===== src/rtl/onewire_slave_phy.sv =====
// rtl/onewire_slave_phy.sv - 1-Wire device-side PHY: reset/presence responder and slot decoder
module onewire_slave_phy #(
    parameter int CLKS_PER_US  = 27,
    parameter int RESET_MIN_US = 480,
    parameter int PRES_WAIT_US = 30,
    parameter int PRES_LEN_US  = 120,
    parameter int SAMPLE_US    = 30,
    parameter int READ_HOLD_US = 30
) (
    input  logic clk,
    input  logic rst,
    input  logic bus_in,
    output logic drive_low,
    output logic reset_seen,
    output logic rx_valid,
    output logic rx_bit,
    input  logic tx_en,
    input  logic tx_bit,
    output logic tx_taken
);

    localparam int T_RESET_MIN = RESET_MIN_US * CLKS_PER_US;
    localparam int CW          = $clog2(T_RESET_MIN) + 1;

    // Outputs are registered, so each "at T" decision is taken at cnt == T-1
    // and becomes visible in the cycle where cnt == T.
    localparam logic [CW-1:0] SAMPLE_AT = CW'(SAMPLE_US * CLKS_PER_US - 1);
    localparam logic [CW-1:0] HOLD_AT   = CW'(READ_HOLD_US * CLKS_PER_US - 1);
    localparam logic [CW-1:0] PWAIT_AT  = CW'(PRES_WAIT_US * CLKS_PER_US - 1);
    localparam logic [CW-1:0] PLEN_AT   = CW'(PRES_LEN_US * CLKS_PER_US - 1);
    // In SLOT_END bus_s has been low for cnt+2 cycles (edge-detect cycle included).
    localparam logic [CW-1:0] RESET_AT  = CW'(T_RESET_MIN - 2);
    localparam logic [CW-1:0] CNT_MAX   = '1;

    typedef enum logic [2:0] {
        IDLE,
        SLOT,
        SLOT_END,
        RST_HIGH,
        PRES_WAIT,
        PRES_DRIVE,
        PRES_RECOVER
    } state_t;

    state_t        state;
    logic [CW-1:0] cnt;
    logic          sync1;
    logic          bus_s;
    logic          bus_q;
    logic          read_slot;
    logic          fall;

    assign fall = bus_q & ~bus_s;

    always_ff @(posedge clk or posedge rst) begin
        if (rst) begin
            state      <= IDLE;
            cnt        <= '0;
            sync1      <= 1'b1;
            bus_s      <= 1'b1;
            bus_q      <= 1'b1;
            read_slot  <= 1'b0;
            drive_low  <= 1'b0;
            reset_seen <= 1'b0;
            rx_valid   <= 1'b0;
            rx_bit     <= 1'b0;
            tx_taken   <= 1'b0;
        end else begin
            sync1      <= bus_in;
            bus_s      <= sync1;
            bus_q      <= bus_s;
            reset_seen <= 1'b0;
            rx_valid   <= 1'b0;
            tx_taken   <= 1'b0;
            if (cnt != CNT_MAX) begin
                cnt <= cnt + 1'b1;
            end

            case (state)
                IDLE: begin
                    if (fall) begin
                        state     <= SLOT;
                        cnt       <= '0;
                        read_slot <= tx_en;
                        tx_taken  <= tx_en;
                        drive_low <= tx_en & ~tx_bit;
                    end
                end
                SLOT: begin
                    if (read_slot && cnt == HOLD_AT) begin
                        drive_low <= 1'b0;
                    end
                    if (cnt == SAMPLE_AT) begin
                        if (!read_slot) begin
                            rx_bit   <= bus_s;
                            rx_valid <= 1'b1;
                        end
                        state <= SLOT_END;
                    end
                end
                SLOT_END: begin
                    // Read hold may outlast the sample point when configured longer.
                    if (read_slot && cnt == HOLD_AT) begin
                        drive_low <= 1'b0;
                    end
                    if (bus_s) begin
                        state <= IDLE;
                    end else if (cnt == RESET_AT && !drive_low) begin
                        reset_seen <= 1'b1;
                        state      <= RST_HIGH;
                    end
                end
                RST_HIGH: begin
                    if (bus_s) begin
                        state <= PRES_WAIT;
                        cnt   <= '0;
                    end
                end
                PRES_WAIT: begin
                    if (cnt == PWAIT_AT) begin
                        drive_low <= 1'b1;
                        state     <= PRES_DRIVE;
                        cnt       <= '0;
                    end
                end
                PRES_DRIVE: begin
                    if (cnt == PLEN_AT) begin
                        drive_low <= 1'b0;
                        state     <= PRES_RECOVER;
                    end
                end
                PRES_RECOVER: begin
                    if (bus_s) begin
                        state <= IDLE;
                    end
                end
                default: begin
                    state     <= IDLE;
                    drive_low <= 1'b0;
                end
            endcase
        end
    end

endmodule

===== config.mk =====
export PLATFORM = asap7
export DESIGN_NAME = onewire_slave_phy
export DESIGN_NICKNAME = d
export VERILOG_FILES = /design/src/rtl/onewire_slave_phy.sv
export SDC_FILE = /design/constraint.sdc
export NUM_CORES = 1
export LEC_CHECK = 0
export BUFFER_PORTS_ARGS = -buffer_cell BUFx3_ASAP7_75t_R
export CAP_MARGIN = 10
export CORE_ASPECT_RATIO = 1.75
export CORE_MARGIN = 1
export CORE_UTILIZATION = 51
export CORNER = WC
export CTS_BUF_LIST = BUFx8_ASAP7_75t_R
export CTS_CLUSTER_DIAMETER = 5
export CTS_CLUSTER_SIZE = 16
export DETAILED_ROUTE_END_ITERATION = 10
export HOLD_SLACK_MARGIN = 6.0
export PLACE_DENSITY = 0.73
export SLEW_MARGIN = 20
export SYNTH_ARGS = -nofsm -noshare
export SYNTH_HDL_FRONTEND = slang
export SYNTH_SLANG_ARGS = --single-unit

===== constraint.sdc =====
# times in ps, capacitances in fF
create_clock -name clk -period 472 [get_ports clk]
set_input_delay 23.6 -clock clk [delete_from_list [all_inputs] [get_ports clk]]
set_output_delay 23.6 -clock clk [all_outputs]
set_load 2 [all_outputs]

* Word-level counts from Yosys, hierarchy flattened
Index checks and enable logic that the tools add are counted.
Storage, ports and cells: register bits 27, input bits 5, output and inout bits 5, word-level logic and storage cells 73
Operators by class: add/subtract/negate cells 1, equality and inequality tests 18, multiplexer cells 27, bitwise logic cells 6, reduce and logical (&&, ||, !) cells 10
Operator list (count):
- $mux 15 | 4
- $pmux 15 s3 | 1
- $mux 3 | 8
- $pmux 3 s7 | 1
- $add 15x1->15 const B | 1
- $eq 15x10->1 const B | 1
- $eq 15x12->1 const B | 1
- $eq 15x14->1 const B | 1
- $ne 15x15->1 const B | 1
- $mux 1 | 12
- $ne 2x2->1 const B | 6
- $eq 3x3->1 const B | 3
- $reduce_and 7->1 | 1
- $eq 3x2->1 const B | 2
- $pmux 1 s5 | 1
- $reduce_and 5->1 | 1
- $not 1->1 | 4
- $reduce_or 2->1 | 2
- $eq 3x1->1 const B | 1
- $logic_not 3->1 | 1
- $ne 3x3->1 const B | 1
- $reduce_and 3->1 | 1
- $and 1x1->1 | 2
- $logic_and 1x1->1 | 2
- other kinds (3) | 3

* Logic depth before layout (Yosys ltp)
Gate-level depths: netlist (run 1).
depth in word-level cells 5, mapped depth 8, gate-level depth less buffers 6

* Worst setup path after synthesis (run 1)
No wires, ideal clock.
path kind reg-to-reg, from register cnt[1], to register cnt[13], library setup time 10.6 ps, data arrival time 524.6 ps, setup slack -63.2 ps, cell stages (with the launch flop) 7, path buffers 1, period minus slack after synthesis 535.2 ps, path through DFFASRHQNx1 OR4x1 OR5x2 OR5x1 OR4x1 OA211x2 BUFx6f
Between the ends: cells in the longest elaborated chain, start to end 4
Ends and longest elaborated chain:
- start, declared | RTL line 46 | logic [CW-1:0] cnt;
- start signal, assigned | RTL line 76 | cnt <= cnt + 1'b1;
- $add 15x1->15 or $ne 15x15->1 (tied branches) | RTL line 76, 75
- $mux 15 | RTL line 75 | if (cnt != CNT_MAX) begin
- $mux 15, on equally long branches | RTL line 120, 114, 81
- $pmux 15 s3 (*) | RTL line 79 | case (state)
Mark *: on every way between the ends. The rest lies on a longest branch, timed or not. A chain may end at the register's enable or synchronous reset.

* Worst setup path in the final report (run 1)
from register cnt[2], to register cnt[11]
The elaborated chain is that of the path after synthesis.

==> results.sh, run 1 <==
export IMPL_status="finished, final reports clean"
export IMPL_drt_wl_total_um=400
export IMPL_crit_required_ps=511
export IMPL_worstSetupEndpointType="flop"
export IMPL_drc=0
export IMPL_arrival_ps=506
export IMPL_synth_seq_area_share_pct=45.9
export IMPL_port_buffers=9
export IMPL_start_util_pct=51.9
export IMPL_area_delta_synth_final_pct=26.0
export IMPL_n_fill_cell=244
export IMPL_skew_ps=3.09
export IMPL_hp_class="in -> reg"
export IMPL_std_cell_rows=32
export IMPL_via_count=1651
export IMPL_slew_violations=0
export IMPL_startpoint_type="flop"
export IMPL_cts_root_buf="BUFx8"
export IMPL_switchingPower_w=0.0000720
export IMPL_post_route_period_util_pct=99.0
export IMPL_pwr_share_clk_pct=19.4
export IMPL_yosysTopAreaCell="DFFASRHQNx1"
export IMPL_yosys_top_cells_area="DFFASRHQNx1 (46%), AND3x1 (5.1%), NAND2x1 (4.3%), OR3x1 (4.3%), INVx1 (4.1%)"
export IMPL_crit_type="reg -> reg"
export IMPL_synth_top_cell_area_share_pct=45.9
export IMPL_drtAntennaViolNets=0
export IMPL_final_cell_area_um2=28.1
export IMPL_wl_per_cell_um=1.41
export IMPL_relSlewSlack_pct=36.6
export IMPL_placed_cell_area_um2=26.8
export IMPL_critical_path_top_delay_family="simple AND/OR/NAND/NOR gates"
export IMPL_worstMarginPinSlew_ps=203
export IMPL_setup_viol=0
export IMPL_layout_drive_gt1_share_pct=32.4
export IMPL_die_x_um=7.00
export IMPL_p_seq_share_pct=32.0
export IMPL_drtIter0Drc=35
export IMPL_combinationalPowerShare_pct=48.6
export IMPL_io_pins=10
export IMPL_cp_cell_sequence="OR4x1, OR5x2, OR3x1, OR3x1, XOR2x2, AND2x2"
export IMPL_clk_path_buf_depth=2
export IMPL_power_density_mw_per_mm2=6450
export IMPL_synth_cell_types=25
export IMPL_worst_path_most_repeated_cell="OR3x1"
export IMPL_fp_dieArea_um2=75.2
export IMPL_nets=225
export IMPL_clk_pin_slew_worst_paths_ps=28
export IMPL_drv_cap=0
export IMPL_syn_avg_cell_area_um2=0.138
export IMPL_numCtsBuffers=3
export IMPL_routabilityCongestion=0.527
export IMPL_critical_path_max_stage_delay_ps=96
export IMPL_cts_tree="built"
export IMPL_overflow=0
export IMPL_diodes=0
export IMPL_syn_cell_area_um2=22.3
export IMPL_ir_drop_v=0.00352
export IMPL_grt_pass1_wl_um=686
export IMPL_grt_max_degree=17
export IMPL_dp_hpwl_um=323
export IMPL_die_y_um=10.7
export IMPL_core_area_um2=42.9
export IMPL_reg2reg_slack_ps=5
export IMPL_clk_latency_ps=66
export IMPL_switching_share_pct=39.7
export IMPL_clkSinkCount=27
export IMPL_totalPowerFinal_w=0.000181
export IMPL_leakagePower_nw=289
export IMPL_track_usage_pct=6.97
export IMPL_layout_min_cycle_time_ps=467
export IMPL_grt_pass1_vias=1686
export IMPL_rsz0062_at_grt="yes"
export IMPL_internal_power_w=0.000109
export IMPL_yosys_warnings=1
export IMPL_max_freq_ghz=2.14
export IMPL_dr_pass1_iters=2
export IMPL_htree_levels=1
export IMPL_ys_ff_latch=27
export IMPL_synth_cells=161
export IMPL_viasPerCell=5.83
export IMPL_critPathSlowestCell="DFFASRHQNx1"
export IMPL_path_max_fanout=4
export IMPL_hold_viol_final=0
export IMPL_cp_num_buf_inv=0
==> synth_stat cells <==
library cell  count
AND2x2            8
AND3x1           13
AND4x1            4
AND5x1            4
AO21x1            7
AOI22x1           1
BUFx2             8
BUFx6f            2
DFFASRHQNx1      27
INVx1            21
NAND2x1          11
NOR2x1            8
NOR3x1            1
OA211x2           6
OA21x2            5
OAI21x1           7
OR2x2             2
OR3x1            11
OR4x1             5
OR4x2             1
OR5x1             2
OR5x2             2
TIEHIx1           1
XNOR2x2           2
XOR2x2            2
==> area by class of cell <==
class                           instances  area [um2]  share of cell area [%]
Tie cell                               27        1.18                    4.21
Sequential cell                        27        10.2                    36.4
Clock inverter                          1      0.0875                   0.312
Inverter                               21       0.919                    3.27
Timing Repair Buffer                   38        2.99                    10.6
Clock buffer                            3       0.525                    1.87
Multi-Input combinational cell        102        10.3                    36.6
Tap cell                               64        1.87                    6.65
==> metal layers <==
layer	part of all wire [%]	vias to the layer above	GRT usage (%)	routed length, um
M1	-	641	-	-
M2	31	937	12.0	124
M3	61	61	17.9	245
M4	4.5	12	0.990	18
M5	2.5	0	2.29	10
M6	0	0	0	0
M7	0	-	0	0
==> layout by cell type (no fill, tap or decap), types with 2 or more instances in the layout <==
cell | netlist | routed
DFFASRHQNx1 | 27 | 27
AO21x1 | 7 | 7
AND3x1 | 13 | 13
AND4x1 | 4 | 4
OA21x2 | 5 | 5
OR5x1 | 2 | 2
AND5x1 | 4 | 4
OA211x2 | 6 | 6
OR5x2 | 2 | 2
TIEHIx1 | 1 | 27
BUFx8 | 0 | 3
NAND2x1 | 11 | 10
XOR2x2 | 2 | 2
AND2x2 | 8 | 8
INVx1 | 21 | 21
XNOR2x2 | 2 | 2
OR3x1 | 11 | 11
OAI21x1 | 7 | 7
OR4x1 | 5 | 5
BUFx3 | 0 | 10
NOR2x1 | 8 | 8
BUFx2 | 8 | 27
OR2x2 | 2 | 2
==> cells by family after synthesis <==
| group | count (synthesis) | synth area share [%] |
|---|---|---|
| and+or+nand+nor | 72 | 30.5 |
| buffers and inverters | 31 | 8.04 |
| DFF | 27 | 45.9 |
| AOI/OAI and AO/OA | 26 | 12.5 |
| xor gates and xnor gates | 4 | 2.88 |
| other | 1 | 0.196 |
==> power groups by stage <==
stage,logic (W),clock network (W),registers [W]
CTS,0.0000859,0.0000350,0.0000581
finish,0.0000881,0.0000350,0.0000580
detailed placement,0.0000849,0,0.0000591
floorplan,0.0000713,0,0.0000595
global placement,0.0000836,0,0.0000587
global route,0.0000921,0.0000368,0.0000588
==> sequential cells by signal, summed over array words and instances (netlist names) <==
signal and cells:
read_slot 1, bus_q 1, rx_bit 1, rx_valid 1, tx_taken 1, state 3, sync1 1, bus_s 1
drive_low 1, reset_seen 1, cnt 15
==> tightest hold or removal path, stage by stage <==
cell and delay, ps:
BUFx3 17, OA21x2 27, OR3x1 24, OAI21x1 12
==> final timing paths <==
kind                       startpoint   endpoint  cells past startpoint
setup / recovery               cnt[2]    cnt[11]                      6
hold / removal                 tx_bit  drive_low                      4
setup reg to reg               cnt[2]    cnt[11]                      6
hold reg to reg                 sync1      bus_s                      1
max in group asynchronous         rst     cnt[2]                      4
min in group asynchronous         rst     rx_bit                      3
==> repair_timing <==
action                     4_1_cts  5_1_grt
hold endpoints to repair         6        1
setup buffers                    2        0
setup endpoints to repair        3       11
resized for setup                0        2
pin swaps                        1        1
hold buffers                     5        1
==> through the flow <==
step	utilization [%]	TNS, ps	hold WS (ps)	std cells	worst slack, ps
6_report	65.4	0	14.3	283	4.86
3_5_place_dp	62.5	-5.15	28.5	271	-2.24
3_3_place_gp	62.5	0	28.2	271	3.49
5_1_grt	65.4	-6.19	16.1	283	-3.16
4_1_cts	65.1	0	6.01	282	5.31
2_1_floorplan	-	-91.5	4.74	187	-45.5
(Power assumes the default switching activity.)
==> inputs of run 2 (changes only) <==
CORE_MARGIN = 2   (was 1)
==> run 2 against run 1 <==
  * Utilization grew 2.1 points
  * Clock power shrank 5%
  * Count of clock-buffer cells in the layout is the same
  * Routed wire length grew 6.3%
  * Flip-flop and latch count is the same
  * Final cell count shrank 1.4%
  * Total power shrank 1.4%
  * Sequential power is essentially flat
  * Die area grew 53%
  * Clock skew shrank 0.43 ps
  * Register-to-register slack is essentially flat
  * Sequential share of layout area grew 0.38 points
  * Critical endpoint is now cnt[13]
  * Largest cell class unchanged
  * Largest power group unchanged
==> results.sh, run 2 (synthesis results as in run 1) <==
export IMPL_min_delay_path_depth=3
export IMPL_wl_per_cell_um=1.52
export IMPL_start_util_pct=54.2
export IMPL_fp_dieArea_um2=115
export IMPL_final_cell_area_um2=27.8
export IMPL_most_common_layout_cells="DFFASRHQNx1 (27), TIEHIx1 (27), BUFx2 (24)"
export IMPL_holdWs_ps=7.24
export IMPL_relSlewSlack_pct=31.0
export IMPL_worstSetupEndpointType="flop"
export IMPL_totalPowerFinal_w=0.000179
export IMPL_wl_m2_um=128
export IMPL_holdPathEnd="sync1"
export IMPL_crit_required_ps=531
export IMPL_core_area_um2=41.1
export IMPL_clk_path_buf_depth=2
export IMPL_io_pins=10
export IMPL_reg2reg_to="cnt[13]"
export IMPL_htree_levels=1
export IMPL_largest_reg_flops=15
export IMPL_drc=0
export IMPL_clk_latency_ps=66
export IMPL_placed_cell_area_um2=26.8
export IMPL_status="finished, final reports clean"
export IMPL_placed_cells=270
export IMPL_setup_tns_ps=0
export IMPL_dp_hpwl_um=340
export IMPL_grt_max_degree=17
export IMPL_hold_viol_final=0
export IMPL_skew_ps=2.66
export IMPL_die_x_um=9.00
export IMPL_max_freq_ghz=2.14
export IMPL_hp_class="in -> reg"
export IMPL_crit_type="reg -> reg"
export IMPL_post_route_period_util_pct=99.0
export IMPL_die_y_um=12.7
export IMPL_area_delta_synth_final_pct=24.7
export IMPL_r2r_start="cnt[5]"
export IMPL_grt_pass1_vias=1584
export IMPL_drt_wl_total_um=425
export IMPL_clk_pin_slew_worst_paths_ps=26
export IMPL_layout_min_cycle_time_ps=467
export IMPL_drv_cap=0
export IMPL_path_max_fanout=4
export IMPL_leakagePower_nw=284
export IMPL_drtIter0Drc=41
export IMPL_std_cell_rows=31
export IMPL_rsz0062_at_grt="yes"
export IMPL_n_fill_cell=232
export IMPL_routabilityCongestion=0.539
export IMPL_r2r_cells=5
export IMPL_power_density_mw_per_mm2=6430
export IMPL_drtAntennaViolNets=0
export IMPL_hold_path_startpoint="bus_in"
export IMPL_grt_pass1_wl_um=697
export IMPL_clkSinkCount=27
export IMPL_regMostFlops="cnt"
export IMPL_reg2reg_slack_ps=5
export IMPL_arrival_ps=526
export IMPL_track_usage_pct=4.63
export IMPL_ir_drop_v=0.00337
export IMPL_port_buffers=9
export IMPL_nets=223
export IMPL_startpoint_type="flop"
export IMPL_dr_wl_m4_um=24
export IMPL_worstMarginPinSlew_ps=221
export IMPL_diodes=0
export IMPL_slew_violations=0
export IMPL_wl_m3_um=262
export IMPL_fin_cells=279
export IMPL_setup_viol=0
export IMPL_reg_largest_list="cnt: 15 flops, state: 3 flops"
export IMPL_cts_root_buf="BUFx8"
export IMPL_numCtsBuffers=3
export IMPL_via_count=1645
export IMPL_overflow=0
export IMPL_dr_pass1_iters=3
export IMPL_cts_tree="built"
export IMPL_layout_drive_gt1_share_pct=31.3
export IMPL_viasPerCell=5.90
## run 2: per-stage QoR
| step | setup slack (ps) | util (%) |
|---|---|---|
| after floorplan | -45.5 | - |
| final | 4.68 | 67.6 |
| after global placement | 8.70 | 65.1 |
| after CTS | 3.93 | 67.0 |
| after detailed placement | 7.45 | 65.1 |
| after global routing | -1.74 | 67.6 |
## run 2: worst max-delay path by stage
stage                         end  slack [ps]  cells after the start   start
after floorplan           cnt[13]         -46                      6  cnt[1]
after global placement     cnt[7]           9                      7  cnt[0]
after detailed placement   cnt[7]           7                      7  cnt[1]
after CTS                  cnt[7]           4                      7  cnt[1]
after global routing      cnt[13]          -2                      5  cnt[5]
final                     cnt[13]           5                      5  cnt[5]
## run 2: report_power, final
group,internal (W),switching [W],total [W]
logic,0.0000399,0.0000473,0.0000875
clock network,0.0000173,0.0000159,0.0000332
registers,0.0000511,0.00000680,0.0000579
total,0.000108,0.0000700,0.000179
## run 2: repair_timing
| item | in CTS | in global routing |
|---|---|---|
| hold buffers | 3 | 0 |
| hold endpoints to repair | 2 | 0 |
| setup buffers | 0 | 2 |
| setup endpoints to repair | 0 | 12 |
| gates resized for setup | 0 | 2 |
## run 2: cell type report
class                      count  area, um2  share of cell area [%]
tie                           27       1.18                    4.25
tap                           62       1.81                    6.51
timing repair buffer          36       2.80                    10.1
clock inverter                 1     0.0437                   0.157
inverter                      21      0.919                    3.31
clock buffer                   3      0.525                    1.89
sequential                    27       10.2                    36.8
multi-input combinational    102       10.3                    37.0
## run 2: per-layer routing
| layer | GRT usage [%] | vias up | share of wire [%] |
|---|---|---|---|
| M1 | - | 637 | - |
| M2 | 7.99 | 925 | 30 |
| M7 | 0 | - | 0 |
| M6 | 0 | 0 | 0 |
| M4 | 0.976 | 9 | 5.6 |
| M3 | 11.4 | 74 | 62 |
| M5 | 1.54 | 0 | 1.9 |
## run 2: worst max-delay path, cell delays in order (launching register included)
cell and delay (ps):
DFFASRHQNx1 96, OR4x1 68, OR5x2 91, OR5x1 90
OR4x1 60, OA211x2 54
==> inputs of run 3 (changes only) <==
CORE_MARGIN = 1   (was 2)
CTS_BUF_LIST = not set   (was BUFx8_ASAP7_75t_R)
PLACE_DENSITY = 0.71   (was 0.73)
clock period = 480 ps   (was 472 ps; I/O delays follow)
==> run 3 against run 2 <==
  * Utilization fell by 2.8 points
  * Highest routed layer unchanged
  * Sequential power barely moved
  * Critical endpoint is now cnt[11]
  * Count of clock-buffer cells in the layout did not move
  * Total power fell by 8.0%
  * Flip-flop and latch count did not move
  * Critical path depth rose by 1
==> results.sh, run 3 (synthesis results as in run 1) <==
export IMPL_status="finished, final reports clean"
export IMPL_std_cell_rows=32
export IMPL_nets=226
export IMPL_switching_share_pct=42.0
export IMPL_clk_latency_ps=80
export IMPL_rsz0062_at_grt="no"
export IMPL_internal_power_w=0.0000951
export IMPL_final_cell_area_um2=27.8
export IMPL_relSlewSlack_pct=32.8
export IMPL_regMostFlops="cnt"
export IMPL_die_x_um=7.00
export IMPL_ir_drop_v=0.00309
export IMPL_skew_ps=11.3
export IMPL_wl_m2_um=124
export IMPL_switchingPower_w=0.0000690
export IMPL_startpoint_type="flop"
export IMPL_drtIter0Drc=26
export IMPL_drc=0
export IMPL_overflow=0
export IMPL_clkSinkCount=27
export IMPL_grt_pass1_vias=1546
export IMPL_crit_path_end="cnt[11]"
export IMPL_seq_area_um2=10.2
export IMPL_final_common_cell="BUFx2"
export IMPL_max_freq_ghz=2.14
export IMPL_dr_pass1_iters=2
export IMPL_combinationalPowerShare_pct=51.3
export IMPL_path_max_fanout=3
export IMPL_crit_path_start="cnt[0]"
export IMPL_start_util_pct=51.9
export IMPL_area_delta_synth_final_pct=24.7
export IMPL_dp_hpwl_um=313
export IMPL_setup_viol=0
export IMPL_via_count=1648
export IMPL_fp_dieArea_um2=75.2
export IMPL_reg2reg_slack_ps=14
export IMPL_multiInputGateArea_um2=10.3
export IMPL_totalPowerFinal_w=0.000164
export IMPL_routabilityCongestion=0.534
export IMPL_crit_type="reg -> reg"
export IMPL_largest_reg_flops=15
export IMPL_post_route_period_util_pct=97.1
export IMPL_placed_cell_area_um2=26.7
export IMPL_core_area_um2=42.9
export IMPL_numCtsBuffers=3
export IMPL_dr_wl_m4_um=17
export IMPL_layout_min_cycle_time_ps=466
export IMPL_htree_levels=1
export IMPL_cts_root_buf="BUFx2"
export IMPL_pwr_share_clk_pct=13.6
export IMPL_layout_drive_gt1_share_pct=32.7
export IMPL_wl_m3_um=242
export IMPL_p_seq_share_pct=35.0
export IMPL_drtAntennaViolNets=0
export IMPL_clk_pin_slew_worst_paths_ps=77
export IMPL_worstSetupEndpointType="flop"
export IMPL_port_buffers=9
export IMPL_reg_largest_list="cnt: 15 flops, state: 3 flops"
export IMPL_diodes=0
export IMPL_io_pins=10
export IMPL_slew_violations=0
export IMPL_viasPerCell=5.80
export IMPL_grt_pass1_wl_um=658
export IMPL_wl_per_cell_um=1.39
export IMPL_track_usage_pct=6.65
export IMPL_drt_wl_total_um=396
export IMPL_drv_cap=0
export IMPL_worstMarginPinSlew_ps=215
export IMPL_r2r_cells=6
export IMPL_grt_max_degree=17
export IMPL_power_density_mw_per_mm2=5910
export IMPL_n_fill_cell=253
export IMPL_hold_viol_final=0
export IMPL_hp_class="in -> async"
export IMPL_arrival_ps=523
export IMPL_reg2reg_to="cnt[11]"
export IMPL_clk_path_buf_depth=2
export IMPL_most_common_layout_cells="BUFx2 (30), DFFASRHQNx1 (27), TIEHIx1 (27)"
export IMPL_cts_tree="built"
export IMPL_leakagePower_nw=281
export IMPL_die_y_um=10.7
export IMPL_r2r_start="cnt[0]"
export IMPL_crit_required_ps=537
-- run 3: cell count changes in the layout (fill, tap and decap cells not counted), sizes merged --
cell  previous run  this run
BUF             39        42
-- run 3: worst min path at each step --
stage / endpoint / slack [ps] / cells past startpoint
global route: sync1 / 7 / 4
finish: cnt[8] / 9 / 3
floorplan: sync1 / 5 / 0
global placement: sync1 / 29 / 1
CTS: sync1 / 7 / 4
detailed placement: sync1 / 29 / 1
-- run 3: metal layers --
layer | GRT usage [%] | part of all wire [%] | vias to the layer above
M1 | - | - | 643
M2 | 12.1 | 31 | 919
M3 | 16.6 | 61 | 70
M4 | 0.880 | 4.3 | 16
M5 | 2.12 | 2.8 | 0
M6 | 0 | 0 | 0
M7 | 0 | 0 | -
-- run 3: power groups by stage --
stage                     Sequential (W)  Combinational [W]  Clock (W)
after detailed placement       0.0000589          0.0000810          0
final                          0.0000576          0.0000844  0.0000224
after global placement         0.0000587          0.0000807          0
after floorplan                0.0000585          0.0000701          0
after CTS                      0.0000577          0.0000824  0.0000227
after global routing           0.0000585          0.0000886  0.0000241
-- run 3: final cells by class --
type / count / area share [%]
Multi-Input combinational cell: 102 / 37.0
Timing Repair Buffer: 39 / 10.9
Tap cell: 64 / 6.71
Tie cell: 27 / 4.25
Clock buffer: 3 / 0.787
Sequential cell: 27 / 36.8
Clock inverter: 1 / 0.315
Inverter: 21 / 3.30
-- run 3: timing repair --
action,in CTS,in global routing
cloned,0,0
hold endpoints to repair,16,0
pin swaps,1,0
setup buffers,2,0
hold buffers,8,0
gates resized for setup,0,2
setup endpoints to repair,2,11
-- run 3: critical path, stage by stage (launching register included) --
cell and delay [ps]:
DFFASRHQNx1 109, OR4x1 70, OR5x2 88, OR3x1 54, OR3x1 47, XOR2x2 50
AND2x2 28
-- run 3: through the flow --
step                TNS [ps]  setup WS, ps  instances  utilization [%]  hold slack (ps)
finish                     0          13.8        284             64.8             9.18
global route               0          2.11        284             64.8             7.08
CTS                        0          3.25        284             64.6             7.35
detailed placement         0          5.27        270             62.2             28.8
global placement           0          12.2        270             62.2             28.6
floorplan              -65.7         -37.5        187                -             5.14
